`src/rtl/ilv_pkg.sv`:
```
// Shared 4x11 block-interleave definitions for the 44-bit Hybrid Hamming codeword path.
// The deinterleaver and the transmit serializer both take their mapping from ilv_src_index.
package ilv_pkg;

  localparam int unsigned ILV_ROWS  = 4;
  localparam int unsigned ILV_COLS  = 11;
  localparam int unsigned ILV_W     = ILV_ROWS * ILV_COLS;
  localparam int unsigned ILV_IDX_W = $clog2(ILV_W);

  typedef enum logic {
    ST_IDLE,
    ST_SHIFT
  } ser_state_e;

  // Interleaved bit i is taken from this codeword bit (row = i mod ROWS, column = i div ROWS).
  function automatic int unsigned ilv_src_index(input int unsigned i);
    return ILV_W - 1 - ILV_COLS * (i % ILV_ROWS) - (i / ILV_ROWS);
  endfunction

endpackage

```
`src/rtl/interleave_perm.sv`:
```
// Purely combinational 4x11 block interleave: Hamming-order codeword in, channel-order word out.
module interleave_perm
  import ilv_pkg::*;
(
  input  logic [ILV_W-1:0] i_word,
  output logic [ILV_W-1:0] o_word
);

  for (genvar g = 0; g < ILV_W; g++) begin : g_perm
    assign o_word[g] = i_word[ilv_src_index(g)];
  end

endmodule

```
`src/rtl/interleaver_serializer.sv`:
```
// Transmit serializer: interleaves 44-bit codewords and streams them one bit per handshake,
// with a one-word holding register so consecutive frames leave without bubbles.
module interleaver_serializer
  import ilv_pkg::*;
#(
  parameter  int unsigned ROWS  = 4,
  parameter  int unsigned COLS  = 11,
  parameter  int unsigned CNT_W = 16,
  localparam int unsigned W     = ROWS * COLS
) (
  input  logic             clk,
  input  logic             rst,
  input  logic [W-1:0]     data_in,
  input  logic             in_valid,
  output logic             in_ready,
  output logic             ser_data,
  output logic             ser_valid,
  input  logic             ser_ready,
  output logic             ser_sof,
  output logic             ser_eof,
  output logic [CNT_W-1:0] frames_sent,
  output logic             busy
);

  localparam logic [ILV_IDX_W-1:0] IDX_LAST = ILV_IDX_W'(W - 1);

  ser_state_e           r_state, w_state_nxt;
  logic [W-1:0]         r_sr, w_sr_nxt;
  logic [W-1:0]         r_hr, w_hr_nxt;
  logic                 r_hr_full, w_hr_full_nxt;
  logic [ILV_IDX_W-1:0] r_idx, w_idx_nxt;
  logic [CNT_W-1:0]     r_frames, w_frames_nxt;
  logic                 r_in_ready;
  logic [W-1:0]         w_perm;
  logic                 w_accept;

  interleave_perm u_perm (
    .i_word (data_in),
    .o_word (w_perm)
  );

  assign w_accept = in_valid && r_in_ready;

  always_comb begin
    w_state_nxt   = r_state;
    w_sr_nxt      = r_sr;
    w_hr_nxt      = r_hr;
    w_hr_full_nxt = r_hr_full;
    w_idx_nxt     = r_idx;
    w_frames_nxt  = r_frames;
    case (r_state)
      ST_IDLE: begin
        if (w_accept) begin
          w_sr_nxt    = w_perm;
          w_idx_nxt   = '0;
          w_state_nxt = ST_SHIFT;
        end
      end
      ST_SHIFT: begin
        if (ser_ready && (r_idx == IDX_LAST)) begin
          w_frames_nxt = r_frames + 1'b1;
          w_idx_nxt    = '0;
          // HR drains first; a word accepted on the same edge refills HR.
          if (r_hr_full) begin
            w_sr_nxt      = r_hr;
            w_hr_full_nxt = w_accept;
            if (w_accept) w_hr_nxt = w_perm;
          end else if (w_accept) begin
            w_sr_nxt = w_perm;
          end else begin
            w_state_nxt = ST_IDLE;
          end
        end else begin
          if (ser_ready) w_idx_nxt = r_idx + 1'b1;
          if (w_accept) begin
            w_hr_nxt      = w_perm;
            w_hr_full_nxt = 1'b1;
          end
        end
      end
      default: w_state_nxt = ST_IDLE;
    endcase
  end

  always_ff @(posedge clk) begin
    if (rst) begin
      r_state    <= ST_IDLE;
      r_sr       <= '0;
      r_hr       <= '0;
      r_hr_full  <= 1'b0;
      r_idx      <= '0;
      r_frames   <= '0;
      r_in_ready <= 1'b1;
    end else begin
      r_state    <= w_state_nxt;
      r_sr       <= w_sr_nxt;
      r_hr       <= w_hr_nxt;
      r_hr_full  <= w_hr_full_nxt;
      r_idx      <= w_idx_nxt;
      r_frames   <= w_frames_nxt;
      r_in_ready <= !w_hr_full_nxt;
    end
  end

  assign in_ready    = r_in_ready;
  assign ser_valid   = (r_state == ST_SHIFT);
  assign ser_data    = (r_state == ST_SHIFT) ? r_sr[r_idx] : 1'b0;
  assign ser_sof     = (r_state == ST_SHIFT) && (r_idx == '0);
  assign ser_eof     = (r_state == ST_SHIFT) && (r_idx == IDX_LAST);
  assign frames_sent = r_frames;
  assign busy        = (r_state == ST_SHIFT) || r_hr_full;

endmodule
```
`config.mk`:
```
export PLATFORM = asap7
export DESIGN_NAME = interleaver_serializer
export DESIGN_NICKNAME = d
export VERILOG_FILES = /design/src/rtl/ilv_pkg.sv /design/src/rtl/interleave_perm.sv /design/src/rtl/interleaver_serializer.sv
export SDC_FILE = /design/constraint.sdc
export NUM_CORES = 1
export LEC_CHECK = 0
export ABC_AREA = 0
export BUFFER_PORTS_ARGS = -buffer_cell BUFx4_ASAP7_75t_R
export CORE_ASPECT_RATIO = 1.25
export CORE_MARGIN = 1
export CORE_UTILIZATION = 50
export CORNER = TC
export DETAILED_ROUTE_END_ITERATION = 8
export GPL_TIMING_DRIVEN = 0
export PLACE_DENSITY = 0.83
export SLEW_MARGIN = 30
export SYNTH_ARGS = -nofsm -noshare
export SYNTH_HDL_FRONTEND = slang
export SYNTH_SLANG_ARGS = --single-unit
```
`constraint.sdc`:
```
# times in ps, capacitances in fF
create_clock -name clk -period 968 [get_ports clk]
set_clock_uncertainty 5 [all_clocks]
set_input_delay 0 -clock clk [delete_from_list [all_inputs] [get_ports clk]]
set_output_delay 0 -clock clk [all_outputs]
set_load 10 [all_outputs]
```
# Word level (Yosys, flattened, before mapping)

Cells that the tools add are included.

Flip-flop bits (word level): 113
Word-level logic and storage cells: 48
Input bits: 48
Latch bits: 0
Memories: 0
ROM bits: 0
Memory bits (writable): 0

$add $sub $neg: 2
Shifts and indexed selects: 0
$mul: 0
Muxes and demuxes: 22
Reductions and logical operators: 10
$lt $le $gt $ge: 1
Equal/unequal tests: 5
Div/mod/pow operators: 0
Bitwise operators: 1

Operator list:

| cell                                               | number |
|---|---|
| two-way mux 44 bit                                 | 6 |
| one-hot mux 44 bit (2 select lines)                | 1 |
| two-way mux 6 bit                                  | 3 |
| adder 16 x 1 -> 16 bit, second input constant      | 1 |
| one-hot mux 6 bit (2 select lines)                 | 1 |
| two-way mux 1 bit                                  | 9 |
| < comparator 6 x 7 -> 1 bit, second input constant | 1 |
| adder 6 x 1 -> 6 bit, second input constant        | 1 |
| binary-select mux 1 bit (select 6 bit)             | 1 |
| == test 6 bit, second input constant               | 1 |
| logical NOT 6 bit                                  | 1 |
| AND reduction 2 bit                                | 3 |
| logical AND 1 bit                                  | 4 |
| != test 2 bit, second input constant               | 2 |
| != test 3 x 2 -> 1 bit, second input constant      | 1 |
| != test 2 x 1 -> 1 bit, second input constant      | 1 |
| one-hot mux 1 bit (2 select lines)                 | 1 |
| logical NOT 1 bit                                  | 1 |
| logical OR 1 bit                                   | 1 |
| NOT 1 bit                                          | 1 |

# Logic depth before layout (Yosys ltp)

Gate-level depths: netlist of the first run.

Depth in word-level cells: 5
Mapped depth: 9
Gate-level depth less buffers: 6

# By module

A second synthesis of the first run with hierarchy kept.

Cells, all modules: 643
Area total of the unflattened synthesis: 83.179 µm²

By module, submodules not included:

| module                 | area an instance (µm²) | cells an instance | times used |
|---|---|---|---|
| interleaver_serializer | 79.971                 | 599               | 1 |
| interleave_perm        | 3.208                  | 44                | 1 |

# Least setup slack after synthesis of the first run

OpenSTA, ideal clock, no wires.

Path kind: register -> register
Start: reg r_idx[0]
End: reg r_frames[10], in the netlist frames_sent[10]
Path buffers: 1
Clock period less this slack: 345.3 ps
Arrival: 320.2 ps
Setup time: 20.2 ps
Slack: 622.7 ps
Stages on the path, launching flop included: 8
Path through: DFFHQNx1 BUFx6f OR2x2 OR5x2 OR5x1 OR4x2 OAI21x1 AND3x2

Cells in the longest elaborated chain, start to end: 3

Ends and longest elaborated chain:

| element                              | RTL line                      | source |
|---|---|---|
| start: declaration                   | interleaver_serializer.sv:31  | `logic [ILV_IDX_W-1:0] r_idx, w_idx_nxt;` |
| start signal: assignment             | interleaver_serializer.sv:99  | `r_idx <= w_idx_nxt;` |
| == test 6 bit                        | interleaver_serializer.sv:60  | `if (ser_ready && (r_idx == IDX_LAST)) begin` |
| logical AND 1 bit                    | interleaver_serializer.sv:60  |  |
| AND reduction 2 bit (no source line) | -                             |  |
| end signal: assignment               | interleaver_serializer.sv:100 | `r_frames <= w_frames_nxt;` |
| end: declaration                     | interleaver_serializer.sv:32  | `logic [CNT_W-1:0] r_frames, w_frames_nxt;` |

No other way between the ends.
A chain may end at the register's enable or synchronous reset.

# Final worst setup path of the first run

Start: reg r_idx[1]
End: out ser_data

Cells in the longest elaborated chain, start to end: 3

Ends and longest elaborated chain:

| element                                 | RTL line                      | source |
|---|---|---|
| binary-select mux 1 bit (select 6 bit)  | interleaver_serializer.sv:107 | `assign ser_data = (r_state == ST_SHIFT) ? r_sr[r_idx] : 1'b0;` |
| two-way mux 1 bit (not written as such) | interleaver_serializer.sv:107 |  |
| two-way mux 1 bit                       | interleaver_serializer.sv:107 |  |
| end: declaration                        | interleaver_serializer.sv:16  | `output logic ser_data,` |

No other way between the ends. The select of a mux whose other input is x is not followed.

==> metrics.md, run 1 <==
| Metric | Value |
|---|---|
| Total CTS buffers | 17 |
| Top-count cell post-synth | DFFHQNx1 |
| Routed Antenna Nets | 0 |
| Worst Path Max Fanout | 10 |
| Vias in the first global route | 6475 |
| Pins Over Slew Limit | 0 |
| Peak supply drop | ~2 mV |
| Outcome | finished clean |
| Area of the multi-input gates | around 40 um2 |
| Total routed wirelength | roughly 1900 um |
| Slowest CP cell | DFFHQNx1 |
| TritonCTS clock tree | built |
| First-iteration detailed-routing DRC count | roughly 160 |
| Ant diodes | 0 |
| Total die area | 215 um2 |
| Total clock sinks | 113 |
| Placed cells | 772 |
| CP Capture Type | primary output |
| RSZ-0062 raised after global routing | no |
| DRT Pass-1 Iters | 4 |
| Placeable Area | 158 um2 |
| Critical path cell sequence | BUFx6f > BUFx2 > BUFx2 > OA211x2 > OA21x2 > OR4x1 > AND4x1 > BUFx4 |
| Register Area | 33.0 um2 |
| Setup WS pre-CTS | around 600 ps |
| Min-Delay Path Class | input pin to flop |
| Overall Power | ~0.00044 W |
| Synth Flop Type | DFFHQNx1 |
| CP Launch Type | flop |
| I/O pins | 70 |
| Number of gates resized after cts | 0 |
| Final setup TNS | 0 ps |
| Final setup violation count | 0 |
| Worst-skew pair later-pin latency | around 85 ps |
| Setup crit start | r_idx[1] |
| CTS Buffer Depth | 2 |
| Post-DP HPWL | between 1000 and 1500 um |
| Die Ht | approximately 16 um |
| Max cap viols | 0 |
| Synth-to-Final Area Change | 35.9% |
| Setup CP Type | flop to primary output |
| Ys async rst share | 0% |
| # DRC | 0 |
| Root Buffer | BUFx4 |
| Vias | between 6000 and 7000 |
| Area contributors post-synth | DFFHQNx1 41%, OA211x2 16%, NAND2x1 11% |
| Global-route wire length before repair | a little over 3000 um |
| Gpl congestion | just over 0.6 |
| Req. time, crit path | roughly 960 ps |
| P_leak | 102 nW |
| Slew headroom | 77.1% |
| H-Tree Depth | 4 |
| Post-synth top area cell | DFFHQNx1 |
| Final instance area | between 100 and 150 um2 |
| Port-buffer cells | 69 |
| Slew @ Worst Pin | between 70 and 80 ps |
| Largest net degree at the start of global routing | 17 |
| Routed length per placed instance | about 1.9 um |
| DP Area | 90.0 um2 |
| Synth Cell Area | between 70 and 80 um2 |
| Fillers | 697 |
| HP Start | data_in[29] |
| Most frequent cells after synthesis | 113 x DFFHQNx1, 112 x OA211x2, 100 x NAND2x1 |
| Die span in x | about 13 um |
| Grt ovf | 0 |
| Post-CTS Setup Bufs | 0 |
| Post-route minimum period | 422 ps |
| Layout Nets | roughly 900 |
| Unique cell type count in the Yosys netlist | 32 |
| Delay of the slowest critical-path stage | about 53 ps |
| Peak Freq | around 2400 MHz |
| Sequential-to-total area share from yosys stat | roughly two fifths |
| Finished Layout Cells | around 970 |
| Crit path top cell by count | BUFx2 |
| Row cnt | 52 |
| Final hold violations | 0 |
| Yosys warns | 1 |
| Vias/cell | about 6.8 |
| Share of cells above drive strength 1 | 53.6% |
| Yosys top cell area share | 41.2% |
| Reg2reg start | r_idx[2] |
| CP arrival | about 420 ps |
| Synth Area per Inst | approximately 0.13 um2 |
| CTS Hold Bufs | roughly 160 |
| Tot GR Track Use | between 10% and 20% |
| PD cells | 4040 mW/mm2 |
| Register bit count reported by yosys | roughly 110 |
| Fin crit share | between 40 and 50% |
| Syn_nets | 647 |
| Mapped Cells | ~600 |
| Final Worst Setup Slack | approximately 550 ps |
| Starting Density | approximately half |
| Clk slew on worst S/H paths | roughly 15 ps |
==> power breakdown <==
group          internal (W)  switching (W)
clock network      0.000127      0.0000643
logic             0.0000431      0.0000384
registers          0.000158     0.00000815
total              0.000328       0.000111
==> worst max-delay path, delay by kind of cell (launching register included) <==
kind / cells / cell delay [ps]
and+or+nand+nor: 2 / 56
buffers and inverters: 4 / 144
DFF: 1 / 53
AOI/OAI and AO/OA: 2 / 73
==> through the flow <==
| stage | hold slack [ps] | util, % |
|---|---|---|
| global route | 0.0506 | 68.9 |
| global placement | 31.3 | 57.1 |
| detailed placement | 31.2 | 57.1 |
| finish | 3.53 | 68.9 |
| CTS | -33.1 | 68.6 |
| floorplan | 3.16 | - |
==> state kept, by name (all words and copies together), names as in the netlist <==
name	cells
r_sr	44
r_hr_full	1
ser_valid	1
r_idx	6
frames_sent	16
r_hr	44
in_ready	1
==> cell usage in the layout (no fill, tap or decap), drive strengths merged, types with 9 or more instances in the layout <==
cell type  count
XNOR2         10
OA211        112
INV           82
DFFHQN       113
AND2          10
AOI211        26
AO21           9
OR3           17
AND3          15
AO221         18
BUF          312
NAND2        100
==> cell type report <==
class | count | share of cell area, %
timing repair buffer | 238 | 17.8
buffer | 48 | 3.49
sequential | 113 | 30.3
clock buffer | 26 | 5.27
multi-input combinational | 362 | 36.7
tap | 104 | 2.79
clock inverter | 6 | 0.510
inverter | 76 | 3.07
==> worst paths after layout <==
check                                end  slack [ps]  cells after the start
worst min register to register  r_sr[43]          54                      1
worst min-delay path            r_hr[13]           4                      5
worst max register to register  r_hr[33]         553                      9
worst max-delay path            ser_data         546                      8
==> per-layer routing <==
metal	vias to the layer above	global-route usage (%)	routed length [um]
M1	2624	-	-
M2	3531	22.1	635
M6	0	0	0
M3	447	24.1	1010
M4	60	2.86	167
M7	-	0	0
M5	0	3.20	49
==> kinds of logic after synthesis <==
| kind of cell | synth area share (%) |
|---|---|
| compound gates | 28.3 |
| xor+xnor | 2.02 |
| buf+inv | 8.92 |
| simple gates | 19.5 |
| flops | 41.2 |
Power figures use the tool's default switching activity.
==> inputs of run 2 (changes only) <==
--- a/config.mk
+++ b/config.mk
@@ -13,7 +13,7 @@
 export CORNER = TC
 export DETAILED_ROUTE_END_ITERATION = 8
 export GPL_TIMING_DRIVEN = 0
-export PLACE_DENSITY = 0.83
+export PLACE_DENSITY = 0.86
 export SLEW_MARGIN = 30
 export SYNTH_ARGS = -nofsm -noshare
 export SYNTH_HDL_FRONTEND = slang
==> constraint.sdc (replaced) <==
# times in ps, capacitances in fF
create_clock -name clk -period 342 [get_ports clk]
set_clock_uncertainty 5 [all_clocks]
set_input_delay 0 -clock clk [delete_from_list [all_inputs] [get_ports clk]]
set_output_delay 0 -clock clk [all_outputs]
set_load 10 [all_outputs]
==> metrics.md, run 2 (synthesis results as in run 1) <==
| Metric | Value |
|---|---|
| Slew headroom | 73.8% (was 77.1%) |
| Hold Path Sink | r_idx[4] (was r_hr[13]) |
| Setup CP Type | flop to primary output (unchanged) |
| Die span in x | 13.3 um (unchanged) |
| Critical path cell sequence | BUFx6f > BUFx12f > NAND2x1 > OA211x2 > OR3x1 > AND3x1 > OR4x1 > AND4x1 > BUFx6f (was BUFx6f > BUFx2 > BUFx2 > OA211x2 > OA21x2 > OR4x1 > AND4x1 > BUFx4) |
| Min-Delay Path Class | input pin to flop (unchanged) |
| Synth-to-Final Area Change | 43.2% (was 35.9%) |
| Clk slew on worst S/H paths | 15 ps (about the same) |
| Delay of the slowest critical-path stage | 54 ps (was 53 ps) |
| Most common cell after layout, fill and taps aside | BUFx2 (unchanged) |
| DP Area | 90.0 um2 (unchanged) |
| Root Buffer | BUFx4 (unchanged) |
| Total clock sinks | 113 (unchanged) |
| Starting Density | 50.7% (unchanged) |
| Layout Nets | 916 (was 904) |
| Routed Antenna Nets | 0 (unchanged) |
| Worst-skew pair later-pin latency | 83 ps (was 85 ps) |
| Final Worst Setup Slack | -32.0 ps (was 546 ps) |
| Final setup violation count | 64 (was 0) |
| Ant diodes | 0 (unchanged) |
| Pins Over Slew Limit | 0 (unchanged) |
| HP Start | ser_ready (was data_in[29]) |
| Port-buffer cells | 69 (unchanged) |
| Peak supply drop | 6.93 mV (was 2.01 mV) |
| # DRC | 0 (unchanged) |
| M3 Use GR | 25.3% (was 24.1%) |
| Total CTS buffers | 17 (unchanged) |
| Peak Freq | ~2700 MHz |
| Final setup TNS | -466 ps (was 0 ps) |
| Die Ht | 16.1 um (unchanged) |
| Share of cells above drive strength 1 | 55.3% (was 53.6%) |
| Total routed wirelength | 2160 um (was 1860 um) |
| TritonCTS clock tree | built (unchanged) |
| Final core occ | 72.6% (was 68.9%) |
| Post-DP HPWL | 1280 um (was 1240 um) |
| Gpl congestion | 0.597 (was 0.616) |
| P_leak | 117 nW (was 102 nW) |
| H-Tree Depth | 4 (unchanged) |
| CP Capture Type | primary output (unchanged) |
| Hold Path Cell Cnt | 5 (unchanged) |
| Vias/cell | 7.22 (was 6.85) |
| Grt ovf | 0 (unchanged) |
| RSZ-0062 raised after global routing | yes (was no) |
| Placeable Area | 158 um2 (unchanged) |
| FF-to-FF setup slack | -20 ps (was 553 ps) |
| Placed cells | 772 (unchanged) |
| Reg2Reg Depth | 9 (unchanged) |
| Slew @ Worst Pin | 84.0 ps (was 73.4 ps) |
| Violated checks | negative setup slack |
| Final hold violations | 0 (unchanged) |
| Commonest non-fill, non-tap cells in the layout | 168 x BUFx2, 112 x OA211x2, 111 x DFFHQNx1, 97 x NAND2x1, 72 x INVx1 (was 205 x BUFx2, 113 x DFFHQNx1, 112 x OA211x2, 100 x NAND2x1, 75 x INVx1) |
| Slowest CP cell | DFFHQNx1 (unchanged) |
| CP Launch Type | flop (unchanged) |
| Worst r2r dst | r_sr[0] (was r_hr[33]) |
| Fin crit share | 109% |
| DRT Pass-1 Iters | 4 (unchanged) |
| WP buf/inv | 3 (was 4) |
| Vias in the first global route | 6573 (was 6475) |
| Largest net degree at the start of global routing | 17 (unchanged) |
| I/O pins | 70 (unchanged) |
| M4 Use GR | 2.83% (was 2.86%) |
| Global-route wire length before repair | 3130 um (was 3020 um) |
| Max cap viols | 0 (unchanged) |
| PD cells | 11100 mW/mm2 (was 4040 mW/mm2) |
| M2 usage | 22.4% (was 22.1%) |
| Crit path top cell by count | BUFx6f (was BUFx2) |
| CP delay by family, top | simple AND/OR/NAND/NOR gates (was buffers and inverters) |
| Reg2reg start | r_idx[1] (was r_idx[2]) |
| CP arrival | 369 ps (was 417 ps) |
| Total die area | 215 um2 (unchanged) |
| Routed length per placed instance | 2.19 um (was 1.91 um) |
| CTS Buffer Depth | 2 (unchanged) |
| Row cnt | 52 (unchanged) |
| Post-route minimum period | 374 ps |
| Critical Path Stages | 9 (was 8) |
| Vias | 7109 (was 6662) |
| Req. time, crit path | 337 ps (was 963 ps) |
| Final instance area | 115 um2 (was 109 um2) |
| GR peak layer | M3 (unchanged) |
| Outcome | finished with violations (was finished clean) |
| Tot GR Track Use | 11.2% (was 10.8%) |
| Worst Path Max Fanout | 8 (was 10) |
| Finished Layout Cells | 985 (was 973) |
| First-iteration detailed-routing DRC count | 172 (was 156) |
==> run 2: stage by stage <==
step	hold WS, ps	total power (W)	setup WS, ps
after CTS	0.665	0.00122	-23.2
after global placement	31.3	0.000666	-38.1
final	2.46	0.00127	-32.0
after detailed placement	31.8	0.000670	-40.6
after floorplan	3.16	0.000626	2.00
after global routing	0.863	0.00130	-40.5
==> run 2: worst max path at each step <==
stage | end | slack (ps) | start
after global placement | r_hr[34] | -38 | r_idx[2]
final | ser_data | -32 | r_idx[1]
after detailed placement | r_hr[34] | -41 | r_idx[2]
after floorplan | frames_sent[10] | 2 | r_idx[0]
after global routing | ser_data | -41 | r_idx[1]
after CTS | ser_data | -23 | r_idx[1]
==> run 2: worst min-delay path, stage by stage <==
cell and delay (ps):
BUFx2 15, BUFx4 26, BUFx2 21, AND5x1 22, OA21x2 22
==> run 2: per-layer routing <==
metal	vias up	part of all wire (%)	wire length, um
M7	-	0.19	4
M6	2	0.093	2
M5	6	4.8	104
M4	108	11	227
M3	610	53	1150
M2	3736	31	670
M1	2647	-	-
==> run 2: final cells by class <==
class | instances | area, um2
fillers | 617 | 43.2
multi-input cells | 362 | 40.2
flip-flops and latches | 113 | 33.0
repair buffers | 250 | 22.6
plain buffers | 48 | 6.21
clock buffers | 29 | 5.95
inverters | 76 | 3.38
well taps | 104 | 3.03
clock inverters | 3 | 0.219
==> run 2: repair_timing <==
item,CTS,global route
endpoints found under the setup margin,83,78
resized for setup,31,73
cloned,1,8
pin swaps,5,10
endpoints found under the hold margin,99,2
hold buffers,145,2
setup buffers,8,21
==> run 2: power breakdown <==
part           internal (W)  switching (W)
Clock              0.000360       0.000171
Combinational      0.000150       0.000120
Sequential         0.000446      0.0000244
Total              0.000957       0.000316
==> inputs of run 3 (changes only) <==
--- a/config.mk
+++ b/config.mk
@@ -8,7 +8,7 @@
 export ABC_AREA = 0
 export BUFFER_PORTS_ARGS = -buffer_cell BUFx4_ASAP7_75t_R
 export CORE_ASPECT_RATIO = 1.25
-export CORE_MARGIN = 1
+export CORE_MARGIN = 2
 export CORE_UTILIZATION = 50
 export CORNER = TC
 export DETAILED_ROUTE_END_ITERATION = 8
==> metrics.md, run 3 (synthesis results as in run 1) <==
| Metric | Value |
|---|---|
| Row cnt | 51 (was 52) |
| Gpl congestion | 0.605 (was 0.597) |
| Outcome | finished with violations (unchanged) |
| Slew @ Worst Pin | 86.5 ps (was 84.0 ps) |
| Peak supply drop | 6.21 mV (was 6.93 mV) |
| RSZ-0062 raised after global routing | yes (unchanged) |
| CP Launch Type | flop (unchanged) |
| CTS Buffer Depth | 2 (unchanged) |
| Min-Delay Path Class | input pin to flop (unchanged) |
| Tot GR Track Use | 8.73% (was 11.2%) |
| Slew headroom | 73.0% (was 73.8%) |
| Synth-to-Final Area Change | 42.0% (was 43.2%) |
| Share of cells above drive strength 1 | 55.4% (was 55.3%) |
| Clk slew on worst S/H paths | 14 ps (was 15 ps) |
| Die span in x | 15.3 um (was 13.3 um) |
| Most common cell after layout, fill and taps aside | BUFx2 (unchanged) |
| Port-buffer cells | 69 (unchanged) |
| Final setup violation count | 58 (was 64) |
| Register Area | 33.0 um2 (unchanged) |
| Final setup TNS | -398 ps (was -466 ps) |
| Starting Density | 51.7% (was 50.7%) |
| Peak Freq | 2680 MHz (was 2670 MHz) |
| Commonest non-fill, non-tap cells in the layout | 191 x BUFx2, 112 x OA211x2, 111 x DFFHQNx1, 98 x NAND2x1, 72 x INVx1 (was 168 x BUFx2, 112 x OA211x2, 111 x DFFHQNx1, 97 x NAND2x1, 72 x INVx1) |
| Largest net degree at the start of global routing | 17 (unchanged) |
| Layout Nets | 923 (was 916) |
| Max cap viols | 0 (unchanged) |
| Vias/cell | 7.20 (was 7.22) |
| Routed Antenna Nets | 0 (unchanged) |
| Grt ovf | 0 (unchanged) |
| Worst Path Max Fanout | 8 (unchanged) |
| Fillers | 551 (was 617) |
| Violated checks | negative setup slack (unchanged) |
| Setup CP Type | flop to primary output (unchanged) |
| Ant diodes | 0 (unchanged) |
| Fin crit share | 109% (about the same) |
| I/O pins | 70 (unchanged) |
| # DRC | 0 (unchanged) |
| Total die area | 278 um2 (was 215 um2) |
| PD cells | 10500 mW/mm2 (was 11100 mW/mm2) |
| Final hold violations | 0 (unchanged) |
| First-iteration detailed-routing DRC count | 211 (was 172) |
| Post-DP HPWL | 1340 um (was 1280 um) |
| Req. time, crit path | 337 ps (about the same) |
| Vias in the first global route | 6448 (was 6573) |
| Global-route wire length before repair | 3140 um (was 3130 um) |
| TritonCTS clock tree | built (unchanged) |
| Pins Over Slew Limit | 0 (unchanged) |
| Placeable Area | 155 um2 (was 158 um2) |
| Total routed wirelength | 2220 um (was 2160 um) |
| Root Buffer | BUFx4 (unchanged) |
| Area of the multi-input gates | 40.1 um2 (was 40.2 um2) |
| Vias | 7109 (unchanged) |
| Total CTS buffers | 17 (unchanged) |
| P_leak | 115 nW (was 117 nW) |
| Hold_ws | 4.24 ps (was 2.46 ps) |
| Routed length per placed instance | 2.24 um (was 2.19 um) |
| Overall Power | 0.00119 W (was 0.00127 W) |
| DRT Pass-1 Iters | 4 (unchanged) |
| Final Worst Setup Slack | -31.4 ps (was -32.0 ps) |
| H-Tree Depth | 4 (unchanged) |
| CP Capture Type | primary output (unchanged) |
| Post-route minimum period | 373 ps (was 374 ps) |
| Setup WS pre-CTS | -42.1 ps (was -40.6 ps) |
| Worst-skew pair later-pin latency | 83 ps (about the same) |
| Total clock sinks | 113 (unchanged) |
| Die Ht | 18.1 um (was 16.1 um) |
| CP arrival | 368 ps (was 369 ps) |
-- run 3: final cells by class --
| class | count | area share, % |
|---|---|---|
| buffer | 48 | 5.25 |
| clock buffer | 27 | 4.43 |
| clock inverter | 2 | 0.128 |
| inverter | 76 | 2.98 |
| multi-input combinational | 362 | 35.3 |
| sequential | 113 | 29.0 |
| tap | 102 | 2.62 |
| timing repair buffer | 257 | 20.2 |
-- run 3: worst max-delay path: stages, from the launching register on --
cell	delay (ps)
DFFHQNx1	53
BUFx6f	25
BUFx6f	24
NAND2x1	10
OA211x2	36
OR3x1	31
AND3x1	18
OR4x1	34
AND4x1	24
BUFx6f	25
-- run 3: metal layers --
layer	wire length [um]	global-route usage (%)	part of all wire, %	vias up
M5	83	2.80	3.7	8
M4	263	2.73	12	103
M3	1160	18.9	52	623
M2	702	17.7	32	3716
M1	-	-	-	2659
M6	4	0.0674	0.18	0
M7	0	0.123	0	-
-- run 3: worst paths after layout --
path,start,depth (start not counted),slack (ps),endpoint
setup reg to reg,r_idx[1],8,-12,r_sr[32]
setup / recovery,r_idx[1],9,-31,ser_data
hold reg to reg,r_sr[35],1,54,r_sr[35]
hold / removal,data_in[19],5,4,r_hr[10]
-- run 3: metrics by stage --
| step | instances | instance area (um2) | utilization [%] |
|---|---|---|---|
| 2_1_floorplan | 599 | 80.0 | - |
| 3_3_place_gp | 770 | 90.0 | 58.2 |
| 3_5_place_dp | 770 | 90.0 | 58.2 |
| 4_1_cts | 950 | 107 | 69.4 |
| 5_1_grt | 987 | 114 | 73.4 |
| 6_report | 987 | 114 | 73.4 |
-- run 3: power breakdown --
group	leakage (nW)	internal, W	total (W)	switching, W
Sequential	25.3	0.000446	0.000471	0.0000245
Combinational	82.4	0.000143	0.000261	0.000118
Clock	7.54	0.000300	0.000462	0.000162
-- run 3: timing repair --
action,4_1_cts,5_1_grt
setup endpoints to repair,83,81
endpoints found under the hold margin,99,20
pin swaps,5,7
resized for setup,30,62
cloned,1,7
setup buffers,7,14
hold buffers,143,18
